`src/rtl/hazard_pkg.sv`:
```
// Shared types for the hazard-light display: mode decode, pattern states, reset pattern.
// Latency: n/a (types and constants only).
// Backpressure: n/a.
package hazard_pkg;

  // Synchronised mode-switch value; RSVD behaves exactly like CALM.
  typedef enum logic [1:0] {
    CALM = 2'b00,
    R2L  = 2'b01,
    L2R  = 2'b10,
    RSVD = 2'b11
  } mode_t;

  // Pattern states; each encoding is the LED pattern shown (bit2 = leftmost LED).
  typedef enum logic [2:0] {
    CENTER = 3'b010,
    OUT    = 3'b101,
    LEFT   = 3'b100,
    RIGHT  = 3'b001
  } state_t;

  localparam logic [2:0] LED_RESET = 3'b010;

endpackage

```
`src/rtl/hazard_light_ctrl_tick_gen.sv`:
```
// Prescaler: pulses tick for one cycle every DIV enabled clk cycles.
// Latency: combinational tick from the counter; first tick on the DIV-th enabled cycle after reset.
// Backpressure: en=0 freezes the count and suppresses tick; no other stall input.
//
// Ports:
//   clk   in  1  system clock
//   reset in  1  synchronous active-high reset, clears the count
//   en    in  1  count enable
//   tick  out 1  high in the enabled cycle where the count wraps
module tick_gen #(
  parameter int DIV = 25_000_000
) (
  input  logic clk,
  input  logic reset,
  input  logic en,
  output logic tick
);

  // Derived width; DIV=1 still needs a 1-bit counter that simply stays at zero.
  localparam int CW = (DIV > 1) ? $clog2(DIV) : 1;
  localparam logic [CW-1:0] LAST = CW'(DIV - 1);

  logic [CW-1:0] cnt_q;
  logic [CW-1:0] cnt_d;
  logic          wrap;

  assign wrap = (cnt_q == LAST);
  // en gates the tick combinationally so dropping en in the wrap cycle cancels the step.
  assign tick = en & wrap;

  always_comb begin
    cnt_d = cnt_q;
    if (en) begin
      cnt_d = wrap ? '0 : cnt_q + 1'b1;
    end
  end

  always_ff @(posedge clk) begin
    if (reset) begin
      cnt_q <= '0;
    end else begin
      cnt_q <= cnt_d;
    end
  end

endmodule

```
`src/rtl/hazard_light_ctrl.sv`:
```
// Hazard-light sequencer: syncs the mode switches, divides clk to a step tick, steps the LED pattern.
// Latency: mode lags sw by 2 clk; led and tick update 1 clk after the prescaler wrap.
// Backpressure: en=0 freezes prescaler, pattern and tick; the switch synchroniser keeps running.
//
// Ports:
//   clk   in  1  system clock
//   reset in  1  synchronous active-high reset
//   sw    in  2  mode select, asynchronous to clk (00 calm, 01 R2L, 10 L2R, 11 as calm)
//   en    in  1  run enable
//   led   out 3  registered pattern, bit2 = leftmost LED
//   tick  out 1  one-cycle pulse coincident with each led step
module hazard_light_ctrl
  import hazard_pkg::*;
#(
  parameter int DIV = 25_000_000
) (
  input  logic       clk,
  input  logic       reset,
  input  logic [1:0] sw,
  input  logic       en,
  output logic [2:0] led,
  output logic       tick
);

  logic [1:0] sync1_q;
  logic [1:0] sync2_q;
  mode_t      mode;
  logic       tick_int;
  state_t     state_q;
  state_t     state_d;
  logic       tick_q;

  // Two-flop synchroniser for the switch inputs; not gated by en.
  always_ff @(posedge clk) begin
    if (reset) begin
      sync1_q <= 2'b00;
      sync2_q <= 2'b00;
    end else begin
      sync1_q <= sw;
      sync2_q <= sync1_q;
    end
  end

  assign mode = mode_t'(sync2_q);

  tick_gen #(
    .DIV(DIV)
  ) u_tick_gen (
    .clk  (clk),
    .reset(reset),
    .en   (en),
    .tick (tick_int)
  );

  // Next pattern. Only a tick advances the pattern; the mode seen in the tick cycle picks the step.
  always_comb begin
    state_d = state_q;
    case (state_q)
      CENTER: begin
        if (tick_int) begin
          case (mode)
            R2L:     state_d = LEFT;
            L2R:     state_d = RIGHT;
            default: state_d = OUT;
          endcase
        end
      end
      OUT: begin
        if (tick_int) state_d = CENTER;
      end
      LEFT: begin
        if (tick_int) state_d = (mode == R2L) ? RIGHT : CENTER;
      end
      RIGHT: begin
        if (tick_int) state_d = (mode == L2R) ? LEFT : CENTER;
      end
      // Unreachable encodings recover straight to the centre pattern.
      default: state_d = CENTER;
    endcase
  end

  always_ff @(posedge clk) begin
    if (reset) begin
      state_q <= state_t'(LED_RESET);
      tick_q  <= 1'b0;
    end else begin
      state_q <= state_d;
      tick_q  <= tick_int;
    end
  end

  assign led  = state_q;
  assign tick = tick_q;

endmodule

```
`config.mk`:
```
export PLATFORM = asap7
export DESIGN_NAME = hazard_light_ctrl
export DESIGN_NICKNAME = d
export VERILOG_FILES = /design/src/rtl/hazard_pkg.sv /design/src/rtl/hazard_light_ctrl_tick_gen.sv /design/src/rtl/hazard_light_ctrl.sv
export SDC_FILE = /design/constraint.sdc
export NUM_CORES = 1
export LEC_CHECK = 0
export BUFFER_PORTS_ARGS = -buffer_cell BUFx2_ASAP7_75t_R
export CAP_MARGIN = 25
export CORE_MARGIN = 0.75
export CORE_UTILIZATION = 52
export CORNER = BC
export CTS_CLUSTER_DIAMETER = 15
export DETAILED_ROUTE_END_ITERATION = 6
export GPL_ROUTABILITY_DRIVEN = 0
export PLACE_DENSITY = 0.68
export SLEW_MARGIN = 40
export SYNTH_ARGS = -nofsm -noshare
export SYNTH_HDL_FRONTEND = slang
export SYNTH_SLANG_ARGS = --single-unit
```
`constraint.sdc`:
```
# times in ps, capacitances in fF
create_clock -name clk -period 240 [get_ports clk]
set_clock_uncertainty 15 [all_clocks]
set_input_delay 12 -clock clk [delete_from_list [all_inputs] [get_ports clk]]
set_output_delay 12 -clock clk [all_outputs]
set_load 5 [all_outputs]
```
==> results.md, run 1 <==
- Rel. slew slack: 0.796
- CTS Root Cell: BUFx2
- Inserted Clock Buffers: 5
- CTS Buffer Depth: 2
- Post-synthesis compound-gate area fraction: 0.121
- Post-Syn Nets: 183
- Pre-CTS WS: 20.1 ps
- Antenna cells: 0
- Initial Util: 0.546
- Synthesized-area fraction occupied by adder cells: 0
- CP arrival: 231 ps
- Worst setup EP type: flop
- Largest net degree at the start of global routing: 18
- Setup tns final: 0 ps
- First-pass GRT wire length: 671 um
- CP Class: reg -> reg
- Share of layout cells above drive strength 1: 0.402
- Post-CTS Resized: 0
- Area of placed instances: 25.8 um2
- Top cells by count, synth: DFFHQNx1, INVx1, AND3x1
- Yosys top cell by area: DFFHQNx1
- Final setup violation count: 0
- Post-route ant nets: 0
- Die Y: 8.25 um
- Syn Inst Count: 178
- Worst hold margin: 0.858 ps
- HP Class: in -> reg
- XOR/XNOR Fraction of Synth Area: 0.0677
- Die width: 8.25 um
- Largest cells by area after synthesis: DFFHQNx1, AND3x1, AND2x2
- Critical Path Start Type: flop
- Seq/Total Area, Yosys: 0.406
- Fin crit share: 0.911
- Largest family of logic cells by synthesized area: simple AND/OR/NAND/NOR gates
- Status: completed
- 1st-pass router iterations: 3
- Most used flip-flop cell after synthesis: DFFHQNx1
- Avg Inst Size Synth: 0.133 um2
- Top-count cell post-synth: DFFHQNx1
- Max Freq: 4.58 GHz
- Finished Cell Area: roughly 28 um2
- Share of Yosys cell area claimed by the top area cell type: 0.406
- Post-route setup slack: 21.5 ps
- Port bufs: 8
- Core Area: 43.4 um2
- Crit Path Max Fanout: 10
- Post-CTS setup buffers: 0
- Via/cell ratio: around 6.4
- Routed vias: between 1,500 and 2,000
- Clk sink count: 33
- Peak VDD IR: 0.00371 V
- Netlist cell types: 26
- Post-Syn Area: 23.7 um2
- Final Max Tran Viols: 0
- RSZ-0062 raised after global routing: no
- Worst skew pair latency: 37 ps
- P per Cell Area: about 14,000 nW/um2
- Post-DP HPWL: 280 um
- # H-tree levels: 2
- Worst slew pin tran: 65.2 ps
- Initial drt markers: 46
- Nets: between 200 and 250
- Gr ovfl total: 0
- DRC: 0
- Fin. Hold Viols: 0
- Data required time of the critical path: roughly 250 ps
- Area of the die: 68.1 um2
- Seq cells post-synth: 33
- Placed Cells: around 240
- Yosys warning count: 1
- I/O pins: 9
- CTS tree: built
- Routed WL per cell: between 1.5 and 2 um
- Max-cap violations: 0
- Area grow syn2layout: 16.2%
- Core Rows: 24
- Tmin final: roughly 220 ps
- Vias in the first global route: 1,617
- Fraction of registers with async set/reset: 0
- Final Instance Count excl. Fillers: 257
- Area share of and/or/nand/nor cells after synthesis: 0.345
- Leak Pwr: 17.5 nW
- Clk slew on worst S/H paths: 24 ps
- Total GRT Usage: 0.0782
- Total wire length: 386 um
-- worst max-delay path, stage by stage, from the launching register on --
cell and delay, ps:
DFFHQNx1 54, OR5x1 42, OR5x1 58, OA21x2 28, AOI211x1 10
-- report_power, final --
group          switching [W]   total, W  internal (W)  leakage, nW
registers         0.00000152   0.000210      0.000208         5.38
clock network      0.0000715   0.000147     0.0000759        0.620
logic             0.00000950  0.0000211     0.0000116         11.5
total              0.0000826   0.000378      0.000296         17.5
-- what timing repair did --
action | CTS | global route
setup endpoints to repair | 0 | 0
hold buffers | 12 | 0
hold endpoints to repair | 9 | 0
-- registers in the layout, summed over array words and instances (netlist names) --
signal	cells
tick	1
u_tick_gen.cnt_q	25
led	3
mode	2
sync1_q	2
-- final timing paths --
check                             from                   end  slack [ps]  cells past startpoint
setup / recovery  u_tick_gen.cnt_q[16]  u_tick_gen.cnt_q[23]          21                      4
hold / removal                      en   u_tick_gen.cnt_q[0]         0.9                      4
setup reg to reg  u_tick_gen.cnt_q[16]  u_tick_gen.cnt_q[23]          21                      4
hold reg to reg             sync1_q[1]               mode[1]          19                      1
-- kinds of logic (layout without fill, tap and decap cells) --
logic type             after synthesis  after routing
flip-flops                          33             33
buffers and inverters               24             55
AND/OR/NAND/NOR                     86             86
XOR/XNOR                            10             10
AO/OA/AOI/OAI                       25             25
-- cell usage in the layout (no fill, tap or decap), drive strengths merged --
cell    Yosys  layout
AOI211      2       2
AND2       14      14
AND5        2       2
OAI21      10      10
DFFHQN     33      33
BUF         6      37
OR4         9       9
OR5         6       6
OR2         6       6
XNOR2       3       3
AND4        7       7
OA21        5       5
OA211       5       5
AO21        3       3
NAND2       9       9
INV        18      18
OR3        12      12
NOR2        6       6
XOR2        7       7
AND3       15      15
-- per-stage QoR --
step            util  power, W
5_1_grt        0.635  0.000386
3_3_place_gp   0.595  0.000235
6_report       0.635  0.000378
3_5_place_dp   0.595  0.000235
2_1_floorplan      -  0.000230
4_1_cts        0.635  0.000380
-- per-layer routing --
metal / share of wire / wire length [um] / vias to the layer above / global-route usage
M1: - / - / 684 / -
M4: 0.067 / 26 / 15 / 0.0228
M6: 0 / 0 / 0 / 0
M7: 0 / 0 / - / 0
M2: 0.39 / 152 / 883 / 0.165
M3: 0.51 / 196 / 62 / 0.159
M5: 0.028 / 11 / 0 / 0.0317
-- cell type report --
type                    instances  area [um2]
clock buffers                   8       0.831
inverters                      18       0.787
multi-input cells             121        12.7
fillers                       234        15.8
flip-flops and latches         33        9.62
repair buffers                 29        2.25
well taps                      48        1.40
Note: power is estimated with default switching activity, not from simulation.
==> run 2, diff against run 1 <==
--- a/config.mk
+++ b/config.mk
@@ -10,9 +10,11 @@
 export CORE_MARGIN = 0.75
 export CORE_UTILIZATION = 52
 export CORNER = BC
+export CTS_BUF_LIST = BUFx8_ASAP7_75t_R BUFx16f_ASAP7_75t_R
 export CTS_CLUSTER_DIAMETER = 15
 export DETAILED_ROUTE_END_ITERATION = 6
 export GPL_ROUTABILITY_DRIVEN = 0
+export HOLD_SLACK_MARGIN = 15.0
 export PLACE_DENSITY = 0.68
 export SLEW_MARGIN = 40
 export SYNTH_ARGS = -nofsm -noshare
==> run 2 against run 1 <==
  * Clock power up 41%
  * First-iteration DRC count down 46%
  * Total power rose by 17%
  * Sequential power barely moved
  * Non-clock buffer count increased by 3
  * Register-to-register slack about the same
  * Via count rose by 1.4%
  * Clock-buffer cell count shrank 1
  * Setup slack got worse by 0.75 ps
  * Critical endpoint is now u_tick_gen.cnt_q[14]
  * Largest power group unchanged
==> results.md, run 2 (synthesis results as in run 1) <==
- Initial drt markers: 25 (was 46)
- Clk sink count: 33 (unchanged)
- Most common cell after layout, fill and taps aside: DFFHQNx1 (unchanged)
- Tmin final: 219 ps (about the same)
- Worst slew pin tran: 65.8 ps (was 65.2 ps)
- Critical Path Start Type: flop (unchanged)
- Worst skew pair latency: 36 ps (was 37 ps)
- Routed WL per cell: 1.49 um (was 1.50 um)
- Post-CTS setup buffers: 0 (unchanged)
- Leak Pwr: 18.1 nW (was 17.5 nW)
- Cell internal pwr: 0.000355 W (was 0.000296 W)
- Status: completed (unchanged)
- Routed wl M3: 199 um (was 196 um)
- Initial Util: 0.546 (unchanged)
- DRC: 0 (unchanged)
- Fin. Hold Viols: 0 (unchanged)
- Most frequent cells in the layout: DFFHQNx1, BUFx2, INVx1, AND3x1, AND2x2 (unchanged)
- Seq pwr share: 0.480 (was 0.554)
- Antenna cells: 0 (unchanged)
- Gr ovfl total: 0 (unchanged)
- Sequential Area: 9.62 um2 (unchanged)
- CP arrival: 236 ps (was 231 ps)
- Net Switching: 0.0000860 W (was 0.0000826 W)
- Max Freq: 4.56 GHz (was 4.58 GHz)
- Via/cell ratio: 6.41 (was 6.40)
- Area of placed instances: 25.8 um2 (unchanged)
- Routed vias: 1,667 (was 1,644)
- Final setup violation count: 0 (unchanged)
- Die width: 8.25 um (unchanged)
- CTS Buffer Depth: 2 (unchanged)
- Comb pwr share: 0.050 (was 0.056)
- Fin crit share: 0.914 (was 0.911)
- Pre-CTS WS: 20.1 ps (unchanged)
- Peak VDD IR: 0.00336 V (was 0.00371 V)
- Inserted Clock Buffers: 5 (unchanged)
- P per Cell Area: 15,600 nW/um2 (was 13,700 nW/um2)
- Core Rows: 24 (unchanged)
- HP Class: in -> reg (unchanged)
- # H-tree levels: 2 (unchanged)
- Fillers: 233 (was 234)
- FF-to-FF setup slack: 21 ps (about the same)
- CTS tree: built (unchanged)
- Crit Path Max Fanout: 8 (was 10)
- Area of the multi-input gates: 12.7 um2 (unchanged)
- Post-DP HPWL: 280 um (unchanged)
- Share of layout cells above drive strength 1: 0.410 (was 0.402)
- Nets: 216 (was 213)
- Post-route ant nets: 0 (unchanged)
- Area grow syn2layout: 19.1% (was 16.2%)
- Vias in the first global route: 1,621 (was 1,617)
- I/O pins: 9 (unchanged)
- Total wire length: 388 um (was 386 um)
- Switching share of power: 0.195 (was 0.218)
- First-pass GRT wire length: 677 um (was 671 um)
- CP Class: reg -> reg (unchanged)
- Max reg flops: 25 (unchanged)
- Worst setup EP type: flop (unchanged)
- Max-cap violations: 0 (unchanged)
- M4 wire length: 25 um (was 26 um)
- Post-route setup slack: 20.7 ps (was 21.5 ps)
- Largest net degree at the start of global routing: 18 (unchanged)
- Die Y: 8.25 um (unchanged)
- Register with the most flip-flops: u_tick_gen.cnt_q (unchanged)
- 1st-pass router iterations: 2 (was 3)
- RSZ-0062 raised after global routing: no (unchanged)
- CTS Root Cell: BUFx8 (was BUFx2)
- Final Max Tran Viols: 0 (unchanged)
- Area of the die: 68.1 um2 (unchanged)
- Rel. slew slack: 0.794 (was 0.796)
- Data required time of the critical path: 257 ps (was 253 ps)
- Core Area: 43.4 um2 (unchanged)
- Post-CTS Resized: 0 (unchanged)
- Finished Cell Area: 28.2 um2 (was 27.5 um2)
- Port bufs: 8 (unchanged)
- Clk pwr share: 0.470 (was 0.390)
- Setup tns final: 0 ps (unchanged)
- Total GRT Usage: 0.0788 (was 0.0782)
- M2 Wirelength: 158 um (was 152 um)
- Clk slew on worst S/H paths: 10 ps (was 24 ps)
[run 2: changes by cell type in the layout (fill, tap and decap cells not counted)]
cell	before	now
BUFx12	1	0
BUFx2	25	23
BUFx4f	2	0
BUFx8	0	7
INVx2	0	1
[run 2: area by class of cell]
cell class / count / share of cell area
Inverter: 18 / 0.0279
Clock buffer: 7 / 0.0434
Sequential cell: 33 / 0.341
Timing Repair Buffer: 32 / 0.0873
Tap cell: 48 / 0.0496
Clock inverter: 1 / 0.00207
Multi-Input combinational cell: 121 / 0.449
[run 2: repair_timing]
action | CTS | global route
setup endpoints to repair | 0 | 0
hold endpoints to repair | 23 | 0
hold buffers | 15 | 0
[run 2: worst paths after layout]
path	start	to	cells past startpoint
min reg2reg	sync1_q[1]	mode[1]	1
max reg2reg	u_tick_gen.cnt_q[2]	u_tick_gen.cnt_q[14]	6
max	u_tick_gen.cnt_q[2]	u_tick_gen.cnt_q[14]	6
min	en	u_tick_gen.cnt_q[1]	6
[run 2: worst max-delay path, cell delays in order, from the launching register on]
cell and delay [ps]:
DFFHQNx1 38, OR2x2 19, OR5x1 39, OR4x2 40, OA21x2 29, BUFx3 19
AND2x2 16
[run 2: power groups by stage]
stage               clock network [W]   logic, W  registers, W
floorplan                           0  0.0000107      0.000219
global placement                    0  0.0000165      0.000218
detailed placement                  0  0.0000168      0.000218
CTS                          0.000208  0.0000221      0.000212
global route                 0.000215  0.0000233      0.000212
finish                       0.000207  0.0000221      0.000212
[run 2: stage by stage]
stage | std cells | power (W) | util | hold WS (ps)
2_1_floorplan | 178 | 0.000230 | - | -7.79
4_1_cts | 260 | 0.000442 | 0.650 | 15.5
6_report | 260 | 0.000441 | 0.650 | 16.0
5_1_grt | 260 | 0.000451 | 0.650 | 18.0
3_3_place_gp | 237 | 0.000235 | 0.595 | 10.7
3_5_place_dp | 237 | 0.000235 | 0.595 | 11.1
[run 2: layer usage]
metal,GRT usage,vias to the layer above,share of wire
M7,0,-,0
M6,0,0,0
M1,-,690,-
M2,0.167,907,0.41
M4,0.0314,12,0.064
M3,0.161,58,0.51
M5,0.0207,0,0.013
==> run 3, diff against run 2 <==
--- a/config.mk
+++ b/config.mk
@@ -11,7 +11,6 @@
 export CORE_UTILIZATION = 52
 export CORNER = BC
 export CTS_BUF_LIST = BUFx8_ASAP7_75t_R BUFx16f_ASAP7_75t_R
-export CTS_CLUSTER_DIAMETER = 15
 export DETAILED_ROUTE_END_ITERATION = 6
 export GPL_ROUTABILITY_DRIVEN = 0
 export HOLD_SLACK_MARGIN = 15.0
==> constraint.sdc (replaced) <==
# times in ps, capacitances in fF
create_clock -name clk -period 240 [get_ports clk]
set_clock_uncertainty 15 [all_clocks]
set_input_delay 0 -clock clk [delete_from_list [all_inputs] [get_ports clk]]
set_output_delay 0 -clock clk [all_outputs]
set_load 5 [all_outputs]
==> run 3 against run 2 <==
  * Design area increased by 1.0%
  * Critical path depth did not move
  * Non-clock buffer count up 4
  * Die area is the same
  * Hold slack worse by 0.93 ps
  * Setup slack improved by 0.71 ps
  * Wire length up 0.26%
  * Combinational power increased by 6%
  * Via count is 1.6% higher
  * Utilization increased by 0.67 points
  * Highest routed layer unchanged
==> results.md, run 3 (synthesis results as in run 1) <==
- Slowest-stage cell, CP: OR4x2 (unchanged)
- Port bufs: 8 (unchanged)
- Fillers: 233 (unchanged)
- Hold EP: u_tick_gen.cnt_q[1] (unchanged)
- Hold-critical path depth: 7 (was 6)
- Routed WL per cell: 1.47 um (was 1.49 um)
- Clk slew on worst S/H paths: 10 ps (about the same)
- Data required time of the critical path: 257 ps (about the same)
- CTS Buffer Depth: 2 (unchanged)
- 1st-pass router iterations: 2 (unchanged)
- Gr ovfl total: 0 (unchanged)
- Crit Path Max Fanout: 8 (unchanged)
- FF-to-FF setup slack: 21 ps (about the same)
- Die width: 8.25 um (unchanged)
- WP buf/inv: 1 (unchanged)
- RSZ-0062 raised after global routing: no (unchanged)
- Power, Total: 0.000443 W (was 0.000441 W)
- Worst R2R Start: u_tick_gen.cnt_q[2] (unchanged)
- P per Cell Area: 15,600 nW/um2 (about the same)
- Final setup violation count: 0 (unchanged)
- CTS Root Cell: BUFx8 (unchanged)
- Worst slew pin tran: 65.1 ps (was 65.8 ps)
- DRC: 0 (unchanged)
- Post-DP HPWL: 280 um (unchanged)
- Nets: 220 (was 216)
- CTS tree: built (unchanged)
- CP Class: reg -> reg (unchanged)
- Share of layout cells above drive strength 1: 0.421 (was 0.410)
- # H-tree levels: 2 (unchanged)
- R2R cell count: 6 (unchanged)
- Worst skew pair latency: 35 ps (was 36 ps)
- Fin crit share: 0.911 (was 0.914)
- First-pass GRT wire length: 673 um (was 677 um)
- Post-CTS setup buffers: 0 (unchanged)
- Die Y: 8.25 um (unchanged)
- Worst path top cell family by delay: simple AND/OR/NAND/NOR gates (unchanged)
- Max reg flops: 25 (unchanged)
- Worst setup EP type: flop (unchanged)
- Area of the die: 68.1 um2 (unchanged)
- Register with the most flip-flops: u_tick_gen.cnt_q (unchanged)
- Peak VDD IR: 0.00338 V (was 0.00336 V)
- Most common cell after layout, fill and taps aside: DFFHQNx1 (unchanged)
- Initial drt markers: 19 (was 25)
- Worst path max stage delay: 40 ps (about the same)
- Critical Path Start Type: flop (unchanged)
- Rel. slew slack: 0.797 (was 0.794)
- Core Area: 43.4 um2 (unchanged)
- Leak Pwr: 18.3 nW (was 18.1 nW)
- Clk sink count: 33 (unchanged)
- Antenna cells: 0 (unchanged)
- Initial Util: 0.546 (unchanged)
- Most frequent cells in the layout: DFFHQNx1, BUFx2, INVx1, AND3x1, AND2x2 (unchanged)
- Post-route ant nets: 0 (unchanged)
- Setup tns final: 0 ps (unchanged)
- Status: completed (unchanged)
- Inserted Clock Buffers: 5 (unchanged)
- Post-layout util: 0.657 (was 0.650)
- Core Rows: 24 (unchanged)
- Tmin final: 219 ps (about the same)
- Max Freq: 4.58 GHz (was 4.56 GHz)
- HP Class: in -> reg (unchanged)
- Hold Startpoint: en (unchanged)
- Area grow syn2layout: 20.3% (was 19.1%)
- Final Max Tran Viols: 0 (unchanged)
- Post-CTS Resized: 0 (unchanged)
- R2r endpoint: u_tick_gen.cnt_q[14] (unchanged)
- Fin. Hold Viols: 0 (unchanged)
- I/O pins: 9 (unchanged)
- CP arrival: 236 ps (about the same)
- Total GRT Usage: 0.0784 (was 0.0788)
- Critical-path cell list: OR2x2, OR5x1, OR4x2, OA21x2, BUFx3, AND2x2 (unchanged)
- Routed vias: 1,693 (was 1,667)
- Total wire length: 389 um (was 388 um)
- Vias in the first global route: 1,613 (was 1,621)
- Max-cap violations: 0 (unchanged)
- Via/cell ratio: 6.41 (about the same)
- Largest net degree at the start of global routing: 18 (unchanged)
[run 3: metrics by stage]
stage | std cells | instance area [um2] | hold WS [ps] | worst slack [ps]
after floorplan | 178 | 23.7 | -19.8 | 8.87
after global placement | 237 | 25.8 | -1.30 | 23.0
after detailed placement | 237 | 25.8 | -0.924 | 20.1
after CTS | 264 | 28.5 | 15.2 | 22.4
after global routing | 264 | 28.5 | 17.3 | 17.4
final | 264 | 28.5 | 15.1 | 21.4
[run 3: worst register-to-register path: stages (launching register included)]
cell and delay [ps]:
DFFHQNx1 38, OR2x2 19, OR5x1 38, OR4x2 40, OA21x2 29, BUFx3 20
AND2x2 16
[run 3: worst max path at each step]
stage | from | endpoint | slack (ps) | cells after the start
after floorplan | u_tick_gen.cnt_q[2] | u_tick_gen.cnt_q[11] | 9 | 7
after global placement | u_tick_gen.cnt_q[2] | u_tick_gen.cnt_q[7] | 23 | 6
after detailed placement | u_tick_gen.cnt_q[2] | u_tick_gen.cnt_q[10] | 20 | 6
after CTS | u_tick_gen.cnt_q[2] | u_tick_gen.cnt_q[14] | 22 | 6
after global routing | u_tick_gen.cnt_q[2] | u_tick_gen.cnt_q[14] | 17 | 6
final | u_tick_gen.cnt_q[2] | u_tick_gen.cnt_q[14] | 21 | 6
[run 3: power by group]
group | internal (W) | switching [W] | total, W
logic | 0.0000134 | 0.0000101 | 0.0000235
registers | 0.000211 | 0.00000152 | 0.000212
clock network | 0.000133 | 0.0000752 | 0.000208
[run 3: timing repair]
action / in CTS / in global routing
endpoints found under the setup margin: 0 / 0
hold buffers: 19 / 0
endpoints found under the hold margin: 33 / 0
[run 3: per-layer routing]
layer / part of all wire / track usage / wire length, um / vias to the layer above
M2: 0.40 / 0.168 / 157 / 915
M5: 0.010 / 0.0175 / 4 / 0
M7: 0 / 0 / 0 / -
M3: 0.51 / 0.162 / 200 / 69
M1: - / - / - / 698
M4: 0.069 / 0.0301 / 27 / 11
M6: 0 / 0 / 0 / 0
[run 3: final cells by class]
class / count / area [um2] / share of cell area
multi-input combinational: 121 / 12.7 / 0.444
sequential: 33 / 9.62 / 0.338
timing repair buffer: 36 / 2.76 / 0.0967
tap: 48 / 1.40 / 0.0491
clock buffer: 7 / 1.22 / 0.0430
inverter: 18 / 0.787 / 0.0276
clock inverter: 1 / 0.0583 / 0.00205
